<file path="src/rtl/hazard_if.sv">
// Hazard controller bus: ID-stage decode fields and MEM-stage status in,
// stall / flush / forwarding controls and event counters out.
interface hazard_if;
  localparam int unsigned REG_W = 4;
  localparam int unsigned WB_W  = 2;
  localparam int unsigned CNT_W = 16;

  logic             id_valid;
  logic [REG_W-1:0] id_rs;
  logic [REG_W-1:0] id_rt;
  logic             id_use_rs;
  logic             id_use_rt;
  logic [REG_W-1:0] id_rd;
  logic [WB_W-1:0]  id_wb;
  logic             mem_branch_taken;
  logic             mem_wait;

  logic             pc_stall;
  logic             ifid_stall;
  logic             idex_bubble;
  logic             flush_ifid;
  logic             flush_idex;
  logic             flush_exmem;
  logic [1:0]       fwd_a;
  logic [1:0]       fwd_b;
  logic [CNT_W-1:0] stall_cnt;
  logic [CNT_W-1:0] flush_cnt;

  modport master (
    output id_valid, id_rs, id_rt, id_use_rs, id_use_rt, id_rd, id_wb,
           mem_branch_taken, mem_wait,
    input  pc_stall, ifid_stall, idex_bubble, flush_ifid, flush_idex,
           flush_exmem, fwd_a, fwd_b, stall_cnt, flush_cnt
  );

  modport slave (
    input  id_valid, id_rs, id_rt, id_use_rs, id_use_rt, id_rd, id_wb,
           mem_branch_taken, mem_wait,
    output pc_stall, ifid_stall, idex_bubble, flush_ifid, flush_idex,
           flush_exmem, fwd_a, fwd_b, stall_cnt, flush_cnt
  );
endinterface

</file>
<file path="src/rtl/hazard_ctrl.sv">
// Pipeline hazard controller: tracks EX/MEM/WB writers, detects load-use,
// sequences stall and branch flush, and selects EX operand forwarding.
module hazard_ctrl (
  input  logic     clk,
  input  logic     rst_n,
  hazard_if.slave  hz
);
  localparam int unsigned REG_W = 4;
  localparam int unsigned WB_W  = 2;
  localparam int unsigned CNT_W = 16;

  typedef enum logic [1:0] {RUN, STALL, FLUSH} state_e;

  typedef struct packed {
    logic             valid;
    logic [REG_W-1:0] rd;
    logic [REG_W-1:0] rs;
    logic [REG_W-1:0] rt;
    logic             use_rs;
    logic             use_rt;
    logic [WB_W-1:0]  wb;
  } ex_ent_t;

  typedef struct packed {
    logic             valid;
    logic [REG_W-1:0] rd;
    logic [WB_W-1:0]  wb;
  } wr_ent_t;

  state_e           state_q, state_d;
  ex_ent_t          ex_q, ex_d;
  wr_ent_t          mem_q, mem_d, wb_q, wb_d;
  logic [CNT_W-1:0] stall_cnt_q, flush_cnt_q;
  logic             load_use_c;
  logic             stall_inc_c, flush_inc_c;
  logic             pc_stall_c, ifid_stall_c, idex_bubble_c, flush_c;

  // Operand source: MEM-stage ALU result first, then anything writing back.
  function automatic logic [1:0] fwd_sel(input logic [REG_W-1:0] src,
                                         input logic use_src,
                                         input wr_ent_t mem,
                                         input wr_ent_t wb);
    fwd_sel = 2'b00;
    if (use_src && src != '0) begin
      if (mem.valid && mem.wb == 2'b01 && mem.rd == src)
        fwd_sel = 2'b01;
      else if (wb.valid && wb.wb[0] && wb.rd == src)
        fwd_sel = 2'b10;
    end
  endfunction

  always_comb begin
    load_use_c = ex_q.valid && ex_q.wb == 2'b11 && ex_q.rd != '0 && hz.id_valid &&
                 ((hz.id_use_rs && hz.id_rs == ex_q.rd) ||
                  (hz.id_use_rt && hz.id_rt == ex_q.rd));
  end

  // Next state, scoreboard shift and stall/flush controls.
  always_comb begin
    state_d       = state_q;
    ex_d.valid    = hz.id_valid;
    ex_d.rd       = hz.id_rd;
    ex_d.rs       = hz.id_rs;
    ex_d.rt       = hz.id_rt;
    ex_d.use_rs   = hz.id_use_rs;
    ex_d.use_rt   = hz.id_use_rt;
    ex_d.wb       = hz.id_wb;
    mem_d.valid   = ex_q.valid;
    mem_d.rd      = ex_q.rd;
    mem_d.wb      = ex_q.wb;
    wb_d          = mem_q;
    stall_inc_c   = 1'b0;
    flush_inc_c   = 1'b0;
    pc_stall_c    = 1'b0;
    ifid_stall_c  = 1'b0;
    idex_bubble_c = 1'b0;
    flush_c       = 1'b0;

    if (hz.mem_wait) begin
      ex_d         = ex_q;
      mem_d        = mem_q;
      wb_d         = wb_q;
      pc_stall_c   = 1'b1;
      ifid_stall_c = 1'b1;
    end else begin
      unique case (state_q)
        RUN, STALL: begin
          state_d = RUN;
          if (hz.mem_branch_taken) begin
            state_d     = FLUSH;
            ex_d        = '0;
            mem_d       = '0;
            flush_c     = 1'b1;
            flush_inc_c = 1'b1;
          end else if (state_q == RUN && load_use_c) begin
            state_d       = STALL;
            ex_d          = '0;
            pc_stall_c    = 1'b1;
            ifid_stall_c  = 1'b1;
            idex_bubble_c = 1'b1;
            stall_inc_c   = 1'b1;
          end
        end
        FLUSH: begin
          state_d = RUN;
          ex_d    = '0;
        end
        default: state_d = RUN;
      endcase
    end
  end

  always_ff @(posedge clk or negedge rst_n) begin
    if (!rst_n) begin
      state_q     <= RUN;
      ex_q        <= '0;
      mem_q       <= '0;
      wb_q        <= '0;
      stall_cnt_q <= '0;
      flush_cnt_q <= '0;
    end else begin
      state_q <= state_d;
      ex_q    <= ex_d;
      mem_q   <= mem_d;
      wb_q    <= wb_d;
      if (stall_inc_c && stall_cnt_q != '1)
        stall_cnt_q <= stall_cnt_q + CNT_W'(1);
      if (flush_inc_c && flush_cnt_q != '1)
        flush_cnt_q <= flush_cnt_q + CNT_W'(1);
    end
  end

  // Controls are forced low while reset is held, whatever the inputs do.
  assign hz.pc_stall    = rst_n & pc_stall_c;
  assign hz.ifid_stall  = rst_n & ifid_stall_c;
  assign hz.idex_bubble = rst_n & idex_bubble_c;
  assign hz.flush_ifid  = rst_n & flush_c;
  assign hz.flush_idex  = rst_n & flush_c;
  assign hz.flush_exmem = rst_n & flush_c;
  assign hz.fwd_a       = rst_n ? fwd_sel(ex_q.rs, ex_q.use_rs, mem_q, wb_q) : 2'b00;
  assign hz.fwd_b       = rst_n ? fwd_sel(ex_q.rt, ex_q.use_rt, mem_q, wb_q) : 2'b00;
  assign hz.stall_cnt   = stall_cnt_q;
  assign hz.flush_cnt   = flush_cnt_q;
endmodule

</file>
<file path="src/flat_wrapper.sv">
// flat-port wrapper written by rule: the top's interface ports become plain ports
module hazard_ctrl_flat 
  (clk, rst_n, hz_id_valid, hz_id_rs, hz_id_rt, hz_id_use_rs, hz_id_use_rt, hz_id_rd, hz_id_wb, hz_mem_branch_taken, hz_mem_wait, hz_pc_stall, hz_ifid_stall, hz_idex_bubble, hz_flush_ifid, hz_flush_idex, hz_flush_exmem, hz_fwd_a, hz_fwd_b, hz_stall_cnt, hz_flush_cnt);
  hazard_if hz_i ();
  input  logic clk;
  input  logic rst_n;
  input wire logic [$bits(hz_i.id_valid)-1:0] hz_id_valid;
  input wire logic [$bits(hz_i.id_rs)-1:0] hz_id_rs;
  input wire logic [$bits(hz_i.id_rt)-1:0] hz_id_rt;
  input wire logic [$bits(hz_i.id_use_rs)-1:0] hz_id_use_rs;
  input wire logic [$bits(hz_i.id_use_rt)-1:0] hz_id_use_rt;
  input wire logic [$bits(hz_i.id_rd)-1:0] hz_id_rd;
  input wire logic [$bits(hz_i.id_wb)-1:0] hz_id_wb;
  input wire logic [$bits(hz_i.mem_branch_taken)-1:0] hz_mem_branch_taken;
  input wire logic [$bits(hz_i.mem_wait)-1:0] hz_mem_wait;
  output wire logic [$bits(hz_i.pc_stall)-1:0] hz_pc_stall;
  output wire logic [$bits(hz_i.ifid_stall)-1:0] hz_ifid_stall;
  output wire logic [$bits(hz_i.idex_bubble)-1:0] hz_idex_bubble;
  output wire logic [$bits(hz_i.flush_ifid)-1:0] hz_flush_ifid;
  output wire logic [$bits(hz_i.flush_idex)-1:0] hz_flush_idex;
  output wire logic [$bits(hz_i.flush_exmem)-1:0] hz_flush_exmem;
  output wire logic [$bits(hz_i.fwd_a)-1:0] hz_fwd_a;
  output wire logic [$bits(hz_i.fwd_b)-1:0] hz_fwd_b;
  output wire logic [$bits(hz_i.stall_cnt)-1:0] hz_stall_cnt;
  output wire logic [$bits(hz_i.flush_cnt)-1:0] hz_flush_cnt;
  assign hz_i.id_valid = hz_id_valid;
  assign hz_i.id_rs = hz_id_rs;
  assign hz_i.id_rt = hz_id_rt;
  assign hz_i.id_use_rs = hz_id_use_rs;
  assign hz_i.id_use_rt = hz_id_use_rt;
  assign hz_i.id_rd = hz_id_rd;
  assign hz_i.id_wb = hz_id_wb;
  assign hz_i.mem_branch_taken = hz_mem_branch_taken;
  assign hz_i.mem_wait = hz_mem_wait;
  assign hz_pc_stall = hz_i.pc_stall;
  assign hz_ifid_stall = hz_i.ifid_stall;
  assign hz_idex_bubble = hz_i.idex_bubble;
  assign hz_flush_ifid = hz_i.flush_ifid;
  assign hz_flush_idex = hz_i.flush_idex;
  assign hz_flush_exmem = hz_i.flush_exmem;
  assign hz_fwd_a = hz_i.fwd_a;
  assign hz_fwd_b = hz_i.fwd_b;
  assign hz_stall_cnt = hz_i.stall_cnt;
  assign hz_flush_cnt = hz_i.flush_cnt;
  hazard_ctrl u_core (.clk(clk), .rst_n(rst_n), .hz(hz_i));
endmodule
</file>
<file path="config.mk">
export PLATFORM = asap7
export DESIGN_NAME = hazard_ctrl_flat
export DESIGN_NICKNAME = d
export VERILOG_FILES = /design/src/rtl/hazard_if.sv /design/src/rtl/hazard_ctrl.sv /design/src/flat_wrapper.sv
export SDC_FILE = /design/constraint.sdc
export NUM_CORES = 1
export LEC_CHECK = 0
export BUFFER_PORTS_ARGS = -buffer_cell BUFx2_ASAP7_75t_R
export CAP_MARGIN = 20
export CORE_MARGIN = 1
export CORE_UTILIZATION = 40
export CORNER = TC
export CTS_CLUSTER_SIZE = 25
export DETAILED_ROUTE_END_ITERATION = 10
export GPL_TIMING_DRIVEN = 0
export HOLD_SLACK_MARGIN = 5.0
export PLACE_DENSITY = 0.62
export SLEW_MARGIN = 20
export SYNTH_ARGS = -nofsm -noshare
export SYNTH_HDL_FRONTEND = slang
export SYNTH_SLANG_ARGS = --single-unit
</file>
<file path="constraint.sdc">
# times in ps, capacitances in fF
create_clock -name clk -period 533 [get_ports clk]
set_clock_uncertainty 15 [all_clocks]
set_input_delay 159.9 -clock clk [delete_from_list [all_inputs] [get_ports clk]]
set_output_delay 159.9 -clock clk [all_outputs]
set_load 2 [all_outputs]
</file>
Word-level counts from Yosys, hierarchy flattened
Cells that the tools add are included.
{ "op_classes": {"addsub": 2, "eq_ne": 12, "n_mux": 24, "bitwise_logic": 3, "n_reduce_logical": 23} }
{ "op_table": {"columns": ["operator", "count"], "rows": [
  ["17-bit 2-to-1 mux", 2],
  ["17-bit one-hot mux with 2 select lines", 1],
  ["16-bit by 1-bit adder with 16-bit output, second input constant", 2],
  ["16-bit inequality test, second input constant", 2],
  ["4-bit == test", 6],
  ["2-bit 2-to-1 mux", 10],
  ["1-bit logical AND", 17],
  ["7-bit 2-to-1 mux", 2],
  ["4-bit nonzero test", 3],
  ["1-bit 2-to-1 mux", 9],
  ["2-bit by 1-bit == test with 1-bit output, second input constant", 2],
  ["2-bit == test, second input constant", 2],
  ["1-bit bitwise AND", 3],
  ["2-bit zero test", 1],
  ["2-bit OR reduction", 1],
  ["1-bit logical OR", 1]
]} }
{ "word_totals": {"reg_bits": 64, "inputBits": 21, "output_inout_bits": 42, "elab_cells": 80} }

Logic depth before layout (Yosys ltp)
Gate-level depths: netlist of the first run.
{ "depth": {"word_depth": 11, "ltp_mapped": 6, "mapped_depth_nobuf": 5} }

Worst setup path after synthesis of the first run
No wires, ideal clock.
{ "synth_path": {"kind": "input-to-output", "from": "input port hz_id_rt[1]", "to": "output port hz_idex_bubble", "arrival_ps": 336.2, "required_ps": 358.1, "slack_ps": 21.9, "path_stages": 5, "path_buffers": 1, "cell_sequence": "XOR2x2 AND5x1 AO21x1 BUFx2 AND3x1"} }
{ "synth_between": {"elab_chain_cells": 10} }
{ "synth_lines": {"columns": ["element", "line", "text"], "rows": [
  ["start, declared", "flat_wrapper.sv:9", "input wire logic [$bits(hz_i.id_rt)-1:0] hz_id_rt;"],
  ["4-bit == test", "hazard_ctrl.sv:55", "(hz.id_use_rt && hz.id_rt == ex_q.rd));"],
  ["1-bit logical AND", "hazard_ctrl.sv:55", null],
  ["1-bit logical OR", "hazard_ctrl.sv:54", "((hz.id_use_rs && hz.id_rs == ex_q.rd) ||"],
  ["1-bit logical AND", "hazard_ctrl.sv:53", "load_use_c = ex_q.valid && ex_q.wb == 2'b11 && ex_q.rd != '0 && hz.id_valid &&"],
  ["1-bit logical AND", "hazard_ctrl.sv:95", "end else if (state_q == RUN && load_use_c) begin"],
  ["1-bit 2-to-1 mux", "hazard_ctrl.sv:95", null],
  ["1-bit 2-to-1 mux", "hazard_ctrl.sv:89", "if (hz.mem_branch_taken) begin"],
  ["1-bit 2-to-1 mux", "hazard_ctrl.sv:86", "unique case (state_q)"],
  ["1-bit 2-to-1 mux", "hazard_ctrl.sv:79", "if (hz.mem_wait) begin"],
  ["1-bit bitwise AND", "hazard_ctrl.sv:136", "assign hz.idex_bubble = rst_n & idex_bubble_c;"],
  ["end, declared", "flat_wrapper.sv:18", "output wire logic [$bits(hz_i.idex_bubble)-1:0] hz_idex_bubble;"]
]} }
Every way passes these cells.

Worst setup path in the final report of the first run
Same ends and word-level chain as after synthesis.

==> impl_metrics.csv, run 1 <==
group,metric,value,unit
clocking,clk_latency,63,ps
finish,postLayoutCellArea,63.0,µm²
pwr,p_leak,46.2,nW
floorplanning,pin_count,63,
placed_design,portBuffers,62,
yosys,async_flop_share,100,%
placed_design,dpl.hpwl,757,µm
timing,fin_crit,529,ps
yosys,yosys.area.top_type_share,47.6,%
drt,vias_per_cell,6.29,
timing,rsz0062_at_grt,"yes",
drt,routed-wl-m3,503,µm
placed_design,gp_congestion,0.521,
global_route,gr-total-overflow,0,
global_route,grtUsageTotal,7.27,%
finish,nNetsFinal,490,
drt,wl_m4,69,µm
drt,first_iter_violations,80,
yosys,synth_area_per_cell,0.153,µm²
setup_path,worstSetupPathType,"in2out",
setup_path,arrival,354,ps
clocking,cts_sinks,64,
finish,final_common_cell,"BUFx2",
yosys,postSynthCellCount,334,
finish,diodes,0,
drt,vias,3496,
drt,drtPass1Iterations,4,
pwr,p_total,351,µW
clocking,cts_hold_buf,0,
yosys,yosys.area.top_type,"DFFASRHQNx1",
timing,report.final.slew_viol_count,0,
timing,setup_viol,0,
drt,wl,1020,µm
yosys,synth_area_leaders,"DFFASRHQNx1 (48%), XNOR2x2 (9.4%), INVx1 (5.4%)",
floorplanning,start_util,41.0,%
drt,final_antenna_net_count,0,
yosys,ys_seq_area_share,47.6,%
floorplanning,die_h,13.3,µm
timing,hold_violations,0,
yosys,synth_ff_type,"DFFASRHQNx1",
global_route,grt_max_degree,70,
yosys,yosysWarnings,1,
yosys,synth_seq_cells,64,
timing,fmax,1890,MHz
clocking,cts_root_buffer,"BUFx4",
pwr,peakVddDrop,0.00224,V
clocking,cts_tree,"built",
yosys,synth_area,51.0,µm²
clocking,cts_buffers,9,
global_route,grt_pass1_vias,3348,
timing,layout_setup_ws,4.46,ps
pwr,power_density,5580,nW/µm²
placed_design,placed_area,60.7,µm²
clocking,clk_pin_slew,21,ps
floorplanning,chipWidth,13.3,µm
clocking,htreeDepth,3,
worst_hold_path,hold_class,"reg2reg",
finish,drive_gt1_share,33.8,%
run_status,run_status,"finished clean",
timing,relSlewSlack,22.2,%
setup_path,cp-start-kind,"input port",
clocking,cts_buffer_depth,2,
run,cap_violations,0,
drt,m2Wirelength,408,µm
drt,routedWlPerCell,1.83,µm
finish,layout_common_cells,"BUFx2 (70), DFFASRHQNx1 (64), TIEHIx1 (64)",
timing,final.period_utilization,99.2,%
floorplanning,die_area,177,µm²
floorplanning,core_area,124,µm²
setup_path,end_kind,"primary output",
drt,drc,0,
setup_path,cp_max_fo,17,
finish,area_growth,23.4,%
placed_design,place_ws,-37.5,ps
setup_path,crit_required,358,ps
timing,worst_pin_slew,249,ps
floorplanning,rows,41,
yosys,synth_cell_types,26,
global_route,grt_pass1_wl,1650,µm
[power by group]
| part | leakage (nW) | internal [mW] | switching [mW] | total, mW |
|---|---|---|---|---|
| sequential | 11.3 | 0.131 | 0.0183 | 0.149 |
| combinational | 32.2 | 0.0433 | 0.0374 | 0.0807 |
| clock | 2.70 | 0.0682 | 0.0534 | 0.122 |
[layer usage]
metal | share of wire [%] | track usage [%] | vias up
M6 | 0 | 0 | 0
M2 | 40 | 16.3 | 1983
M4 | 6.8 | 2.51 | 43
M5 | 3.8 | 2.74 | 0
M7 | 0 | 0 | -
M1 | - | - | 1315
M3 | 49 | 14.4 | 155
[cell usage after synthesis, types with 2 or more instances]
cell type / n
NOR3x1: 2
OR2x2: 5
NAND2x1: 19
DFFASRHQNx1: 64
AOI21x1: 4
XOR2x2: 5
BUFx2: 12
OAI21x1: 8
AND4x2: 4
AND5x1: 11
AO21x1: 2
AND3x1: 5
OR4x1: 11
AND4x1: 11
OR5x1: 7
XNOR2x1: 10
NOR2x1: 7
OR3x1: 10
XNOR2x2: 30
OA211x2: 9
OA21x2: 8
AND2x2: 7
INVx1: 63
AO22x1: 18
[worst max-delay path: stages]
cell    delay, ps
BUFx2          18
XOR2x2         34
AND5x2         44
AO21x2         40
AND3x1         31
BUFx2          22
[area by class of cell]
| class | count | area, µm² |
|---|---|---|
| clock buffer | 14 | 1.88 |
| multi-input combinational | 193 | 23.1 |
| buffer | 11 | 0.889 |
| tie | 64 | 2.80 |
| clock inverter | 2 | 0.190 |
| inverter | 63 | 2.76 |
| fill | 688 | 61.4 |
| timing repair buffer | 63 | 4.68 |
| sequential | 64 | 24.3 |
| tap | 82 | 2.39 |
[registers in the layout, summed over array words and instances, names as in the netlist]
name,cells
u_core.ex_q,17
u_core.hz.flush_cnt,16
u_core.hz.stall_cnt,16
u_core.mem_q,7
u_core.state_q,2
u_core.wb_q,6
[cells by family (layout without fill, tap and decap cells)]
kind of cell,Yosys count,after routing,synth area share (%)
AOI/OAI and AO/OA,49,49,11.4
buffers and inverters,76,153,7.40
and+or+nand+nor,99,99,19.1
DFF,64,64,47.6
other,1,64,0.0857
xor gates and xnor gates,45,45,14.4
[path summary, 6_finish.rpt]
check	slack, ps	startpoint	depth (start not counted)	endpoint
min	47	u_core.hz.flush_cnt[15]	1	u_core.hz.flush_cnt[15]
max in group asynchronous	344	rst_n	1	u_core.hz.stall_cnt[5]
max	4	hz_id_rt[1]	6	hz_idex_bubble
min in group asynchronous	73	rst_n	1	u_core.wb_q[4]
min reg2reg	47	u_core.hz.flush_cnt[15]	1	u_core.hz.flush_cnt[15]
max reg2reg	167	u_core.hz.stall_cnt[2]	6	u_core.hz.stall_cnt[8]
[through the flow]
| step | instances | utilization [%] | TNS, ps | hold WS, ps |
|---|---|---|---|---|
| global route | 556 | 50.6 | -1.61 | 50.1 |
| floorplan | 397 | - | 0 | 43.8 |
| global placement | 541 | 48.8 | -453 | 47.7 |
| detailed placement | 541 | 48.8 | -107 | 47.8 |
| CTS | 556 | 50.6 | 0 | 47.5 |
| finish | 556 | 50.6 | 0 | 47.0 |
[repair_timing]
item	4_1_cts	5_1_grt
pin swaps	1	1
resized for setup	5	2
endpoints found under the setup margin	4	2
setup buffers	1	0
No activity file was read; power rests on OpenSTA's default activity.
==> run 2, diff against run 1 <==
CORE_MARGIN = unset   (was 1)
CORE_UTILIZATION = 57   (was 40)
PLACE_DENSITY = 0.82   (was 0.62)
==> run 2 against run 1 <==
  * Count of clock-buffer cells in the layout is 1 higher
  * Critical path depth is 1 higher
  * Sequential share of layout area grew 0.48 points
  * Largest power group unchanged
  * Non-clock buffer count grew 1
  * Global-route usage is 1.8 points higher
==> impl_metrics.csv, run 2 (synthesized netlist as in run 1, its figures left out) <==
group,metric,value,unit
setup_path,crit_chain,"BUFx2 -> OR2x2 -> OR2x2 -> NOR3x1 -> BUFx3 -> AND3x1 -> BUFx2",
pwr,p_leak,45.6,nW
drt,vias,3479,
worst_hold_path,hold_class,"reg2reg",
pwr,peakVddDrop,0.00187,V
pwr,p_int,223,µW
drt,routed-wl-m3,467,µm
pwr,switching_share,31.8,%
timing,hold_violations,0,
setup_path,crit_slowest_cell,"BUFx3",
placed_design,gp_congestion,0.542,
drt,drc,0,
floorplanning,start_util,59.1,%
drt,routedWlPerCell,1.72,µm
setup_path,crit_required,358,ps
pwr,power_density,5260,nW/µm²
setup_path,critical-path-max-stage-delay,37,ps
timing,whs,44.6,ps
global_route,grt_pass1_wl,1570,µm
finish,area_growth,21.9,%
finish,nNetsFinal,491,
global_route,gr-total-overflow,0,
setup_path,cp-start-kind,"input port",
drt,drtPass1Iterations,2,
setup_path,cp_max_fo,10,
floorplanning,core_area,86.3,µm²
drt,highest_layer,"M5",
drt,first_iter_violations,115,
floorplanning,pin_count,63,
pwr,pwr-share-seq,45.6,%
clocking,cts_tree,"built",
placed_design,dpl.cell_count,527,
clocking,cts_hold_buf,0,
setup_path,arrival,350,ps
setup_path,worstSetupPathType,"in2out",
pwr,comb_power_share,24.7,%
floorplanning,die_h,11.5,µm
timing,final.period_utilization,98.5,%
timing,setup_viol,0,
placed_design,dpl.hpwl,719,µm
finish,diodes,0,
floorplanning,chipWidth,11.5,µm
finish,largest_register_ffs,17,
timing,worst_pin_slew,145,ps
finish,top_register,"u_core.ex_q",
pwr,power_switching,104,µW
finish,final_common_cell,"BUFx2",
drt,wl_m4,111,µm
timing,report.final.slew_viol_count,0,
global_route,grtUsageTotal,9.05,%
clocking,cts_buffers,9,
clocking,cts_sinks,64,
global_route,grt_max_degree,70,
run_status,run_status,"finished clean",
drt,final_antenna_net_count,0,
pwr,clockPowerShare,29.7,%
floorplanning,die_area,131,µm²
finish,drive_gt1_share,34.1,%
placed_design,portBuffers,62,
global_route,grt_pass1_vias,3397,
finish,instances_no_fill,543,
drt,vias_per_cell,6.41,
timing,relSlewSlack,54.7,%
drt,wl,934,µm
setup_path,end_kind,"primary output",
timing,fmax,1900,MHz
clocking,cts_buffer_depth,2,
drt,m2Wirelength,316,µm
finish,num-fill-cells,464,
run,cap_violations,0,
floorplanning,rows,34,
clocking,cts_root_buffer,"BUFx2",
finish,layout_common_cells,"BUFx2 (81), DFFASRHQNx1 (64), TIEHIx1 (64)",
clocking,clk_pin_slew,31,ps
clocking,clk_latency,61,ps
timing,fin_crit,525,ps
timing,rsz0062_at_grt,"no",
clocking,htreeDepth,3,
==> run 2: timing repair <==
item,4_1_cts,5_1_grt
setup buffers,2,0
resized for setup,6,2
endpoints found under the setup margin,4,3
pin swaps,1,0
==> run 2: stage by stage <==
step / setup slack (ps) / power (mW) / util [%] / setup TNS, ps / area, µm²
floorplan: 21.9 / 0.211 / - / 0 / 53.8
global placement: -78.9 / 0.231 / 69.9 / -399 / 60.3
detailed placement: -36.2 / 0.233 / 69.9 / -107 / 60.3
CTS: 2.50 / 0.328 / 72.2 / 0 / 62.3
global route: 1.86 / 0.337 / 72.1 / 0 / 62.2
finish: 7.86 / 0.327 / 72.1 / 0 / 62.2
==> run 2: cell type report <==
type | instances | area (µm²) | share of cell area [%]
clock buffer | 15 | 1.56 | 2.51
sequential | 64 | 24.3 | 39.0
multi-input combinational | 193 | 23.1 | 37.2
clock inverter | 1 | 0.0729 | 0.117
tap | 68 | 1.98 | 3.19
tie | 64 | 2.80 | 4.50
inverter | 63 | 2.77 | 4.45
timing repair buffer | 64 | 4.74 | 7.62
buffer | 11 | 0.889 | 1.43
==> run 2: metal layers <==
metal / GRT usage, % / up-vias
M3: 18.1 / 243
M6: 0 / 0
M2: 19.9 / 1874
M4: 3.25 / 41
M5: 3.36 / 0
M7: 0 / -
M1: - / 1321
==> run 2: critical path, delay by kind of cell <==
family        cells  cell delay, ps
simple gates      4             109
buf+inv           3              79
==> run 2: worst paths after layout <==
| kind | startpoint | to | slack [ps] | depth (start not counted) |
|---|---|---|---|---|
| max in group asynchronous | rst_n | u_core.wb_q[0] | 363 | 1 |
| worst min register to register | u_core.hz.stall_cnt[14] | u_core.hz.stall_cnt[15] | 45 | 1 |
| worst min-delay path | u_core.hz.stall_cnt[14] | u_core.hz.stall_cnt[15] | 45 | 1 |
| min in group asynchronous | rst_n | u_core.ex_q[14] | 93 | 1 |
| worst max register to register | u_core.hz.stall_cnt[2] | u_core.hz.stall_cnt[11] | 164 | 6 |
| worst max-delay path | hz_mem_wait | hz_idex_bubble | 8 | 7 |
==> run 2: power by group through the flow <==
stage          registers (mW)  clock network (mW)  logic [mW]
6_report                0.149              0.0972      0.0808
5_1_grt                 0.150               0.102      0.0851
4_1_cts                 0.149              0.0981      0.0814
3_5_place_dp            0.152                   0      0.0801
3_3_place_gp            0.152                   0      0.0786
2_1_floorplan           0.149                   0      0.0617
==> run 3, diff against run 2 <==
CORE_MARGIN = 1.5   (was unset)
==> run 3 against run 2 <==
  * Critical endpoint unchanged
  * Register-to-register slack about the same
  * Total power down 3.5%
  * Maximum frequency is 0.40% lower
  * Highest routed layer unchanged
  * Setup slack got worse by 2.1 ps
==> impl_metrics.csv, run 3 (synthesized netlist as in run 1, its figures left out) <==
group,metric,value,unit
timing,fmax,1900,MHz
drt,final_antenna_net_count,0,
global_route,use_m2,17.8,%
finish,nNetsFinal,490,
global_route,grtUsageTotal,8.02,%
drt,vias_per_cell,6.51,
floorplanning,die_area,155,µm²
finish,diodes,0,
setup_path,rrSetupSlack,165,ps
clocking,clk_latency,63,ps
timing,rsz0062_at_grt,"no",
finish,post-route-util,71.7,%
clocking,cts_buffer_depth,2,
floorplanning,rows,34,
drt,drc,0,
finish,area_growth,21.3,%
pwr,power_density,5100,nW/µm²
timing,fin_crit,527,ps
global_route,grt_max_degree,70,
global_route,use_m3,15.5,%
drt,wl,972,µm
pwr,peakVddDrop,0.00154,V
floorplanning,core_area,86.3,µm²
clocking,cts_sinks,64,
floorplanning,die_h,12.5,µm
drt,drtPass1Iterations,4,
clocking,cts_tree,"built",
global_route,globalRoutem4Util,2.81,%
clocking,cts_root_buffer,"BUFx2",
placed_design,dpl.hpwl,747,µm
clocking,clk_pin_slew,32,ps
floorplanning,pin_count,63,
placed_design,portBuffers,62,
setup_path,startpoint,"hz_id_rt[1]",
timing,worst_pin_slew,159,ps
global_route,gr-total-overflow,0,
floorplanning,chipWidth,12.5,µm
drt,wl_m4,108,µm
setup_path,crit_required,358,ps
drt,first_iter_violations,81,
drt,routed-wl-m3,465,µm
pwr,p_leak,45.0,nW
timing,setup_viol,0,
finish,instances_no_fill,542,
global_route,grt_pass1_vias,3293,
setup_path,arrival,352,ps
drt,m2Wirelength,346,µm
clocking,htreeDepth,3,
timing,relSlewSlack,50.3,%
drt,routedWlPerCell,1.79,µm
setup_path,cp_max_fo,17,
timing,report.final.slew_viol_count,0,
placed_design,dpl.cell_count,527,
run_status,run_status,"finished clean",
placed_design,gp_congestion,0.540,
worst_hold_path,worstHoldStart,"u_core.hz.stall_cnt[14]",
timing,final.period_utilization,98.9,%
finish,layout_common_cells,"BUFx2 (82), DFFASRHQNx1 (64), TIEHIx1 (64)",
finish,drive_gt1_share,33.8,%
setup_path,timing.rr.start,"u_core.hz.stall_cnt[1]",
floorplanning,start_util,59.1,%
finish,largest_register_ffs,17,
clocking,cts_buffers,9,
drt,vias,3530,
run,cap_violations,0,
finish,final_common_cell,"BUFx2",
setup_path,worstSetupPathType,"in2out",
worst_hold_path,hold_class,"reg2reg",
finish,top_register,"u_core.ex_q",
global_route,top_usage_layer,"M2",
timing,hold_violations,0,
global_route,grt_pass1_wl,1590,µm
setup_path,end_kind,"primary output",
setup_path,cp-start-kind,"input port",
[run 3: cell types whose count changed in the layout (fill, tap and decap cells not counted), sizes merged]
cell and change:
BUF -2, INV +1
[run 3: what timing repair did]
action,4_1_cts,5_1_grt
resized for setup,5,1
hold buffers,0,0
endpoints found under the hold margin,0,0
cloned,0,0
pin swaps,1,0
setup buffers,1,0
setup endpoints to repair,4,1
[run 3: cell type report]
type | instances | area (µm²)
Multi-Input combinational cell | 193 | 23.1
Clock buffer | 14 | 1.25
Clock inverter | 2 | 0.146
Fill cell | 471 | 24.4
Tie cell | 64 | 2.80
Inverter | 63 | 2.76
Timing Repair Buffer | 63 | 4.65
Buffer | 11 | 0.889
Sequential cell | 64 | 24.3
Tap cell | 68 | 1.98
[run 3: final timing paths]
kind	cells past startpoint	end
setup / recovery	6	hz_idex_bubble
hold / removal	1	u_core.hz.stall_cnt[15]
setup reg to reg	6	u_core.hz.stall_cnt[8]
hold reg to reg	1	u_core.hz.stall_cnt[15]
max in group asynchronous	1	u_core.ex_q[10]
min in group asynchronous	1	u_core.hz.stall_cnt[10]
[run 3: worst max-delay path, cell delays in order]
cell    delay [ps]
BUFx2           18
XOR2x2          34
AND5x2          43
AO21x2          40
AND3x1          33
BUFx2           22
[run 3: layer usage]
metal	part of all wire, %	vias up
M7	0	-
M6	0	0
M5	5.5	0
M4	11	45
M3	48	227
M2	36	1940
M1	-	1318
[run 3: per-stage QoR]
step	cell area [µm²]	power (mW)	setup TNS (ps)	hold slack [ps]	setup slack, ps
finish	61.9	0.315	0	42.5	5.77
detailed placement	60.3	0.232	-96.7	46.8	-34.4
CTS	61.8	0.316	0	43.5	3.45
global route	61.9	0.326	0	46.8	0.362
floorplan	53.8	0.211	0	43.8	21.9
global placement	60.3	0.231	-388	47.4	-75.5
[run 3: power by group]
| group | switching, mW | internal [mW] |
|---|---|---|
| Sequential | 0.0183 | 0.130 |
| Combinational | 0.0374 | 0.0433 |
| Clock | 0.0483 | 0.0378 |
| Total | 0.104 | 0.211 |
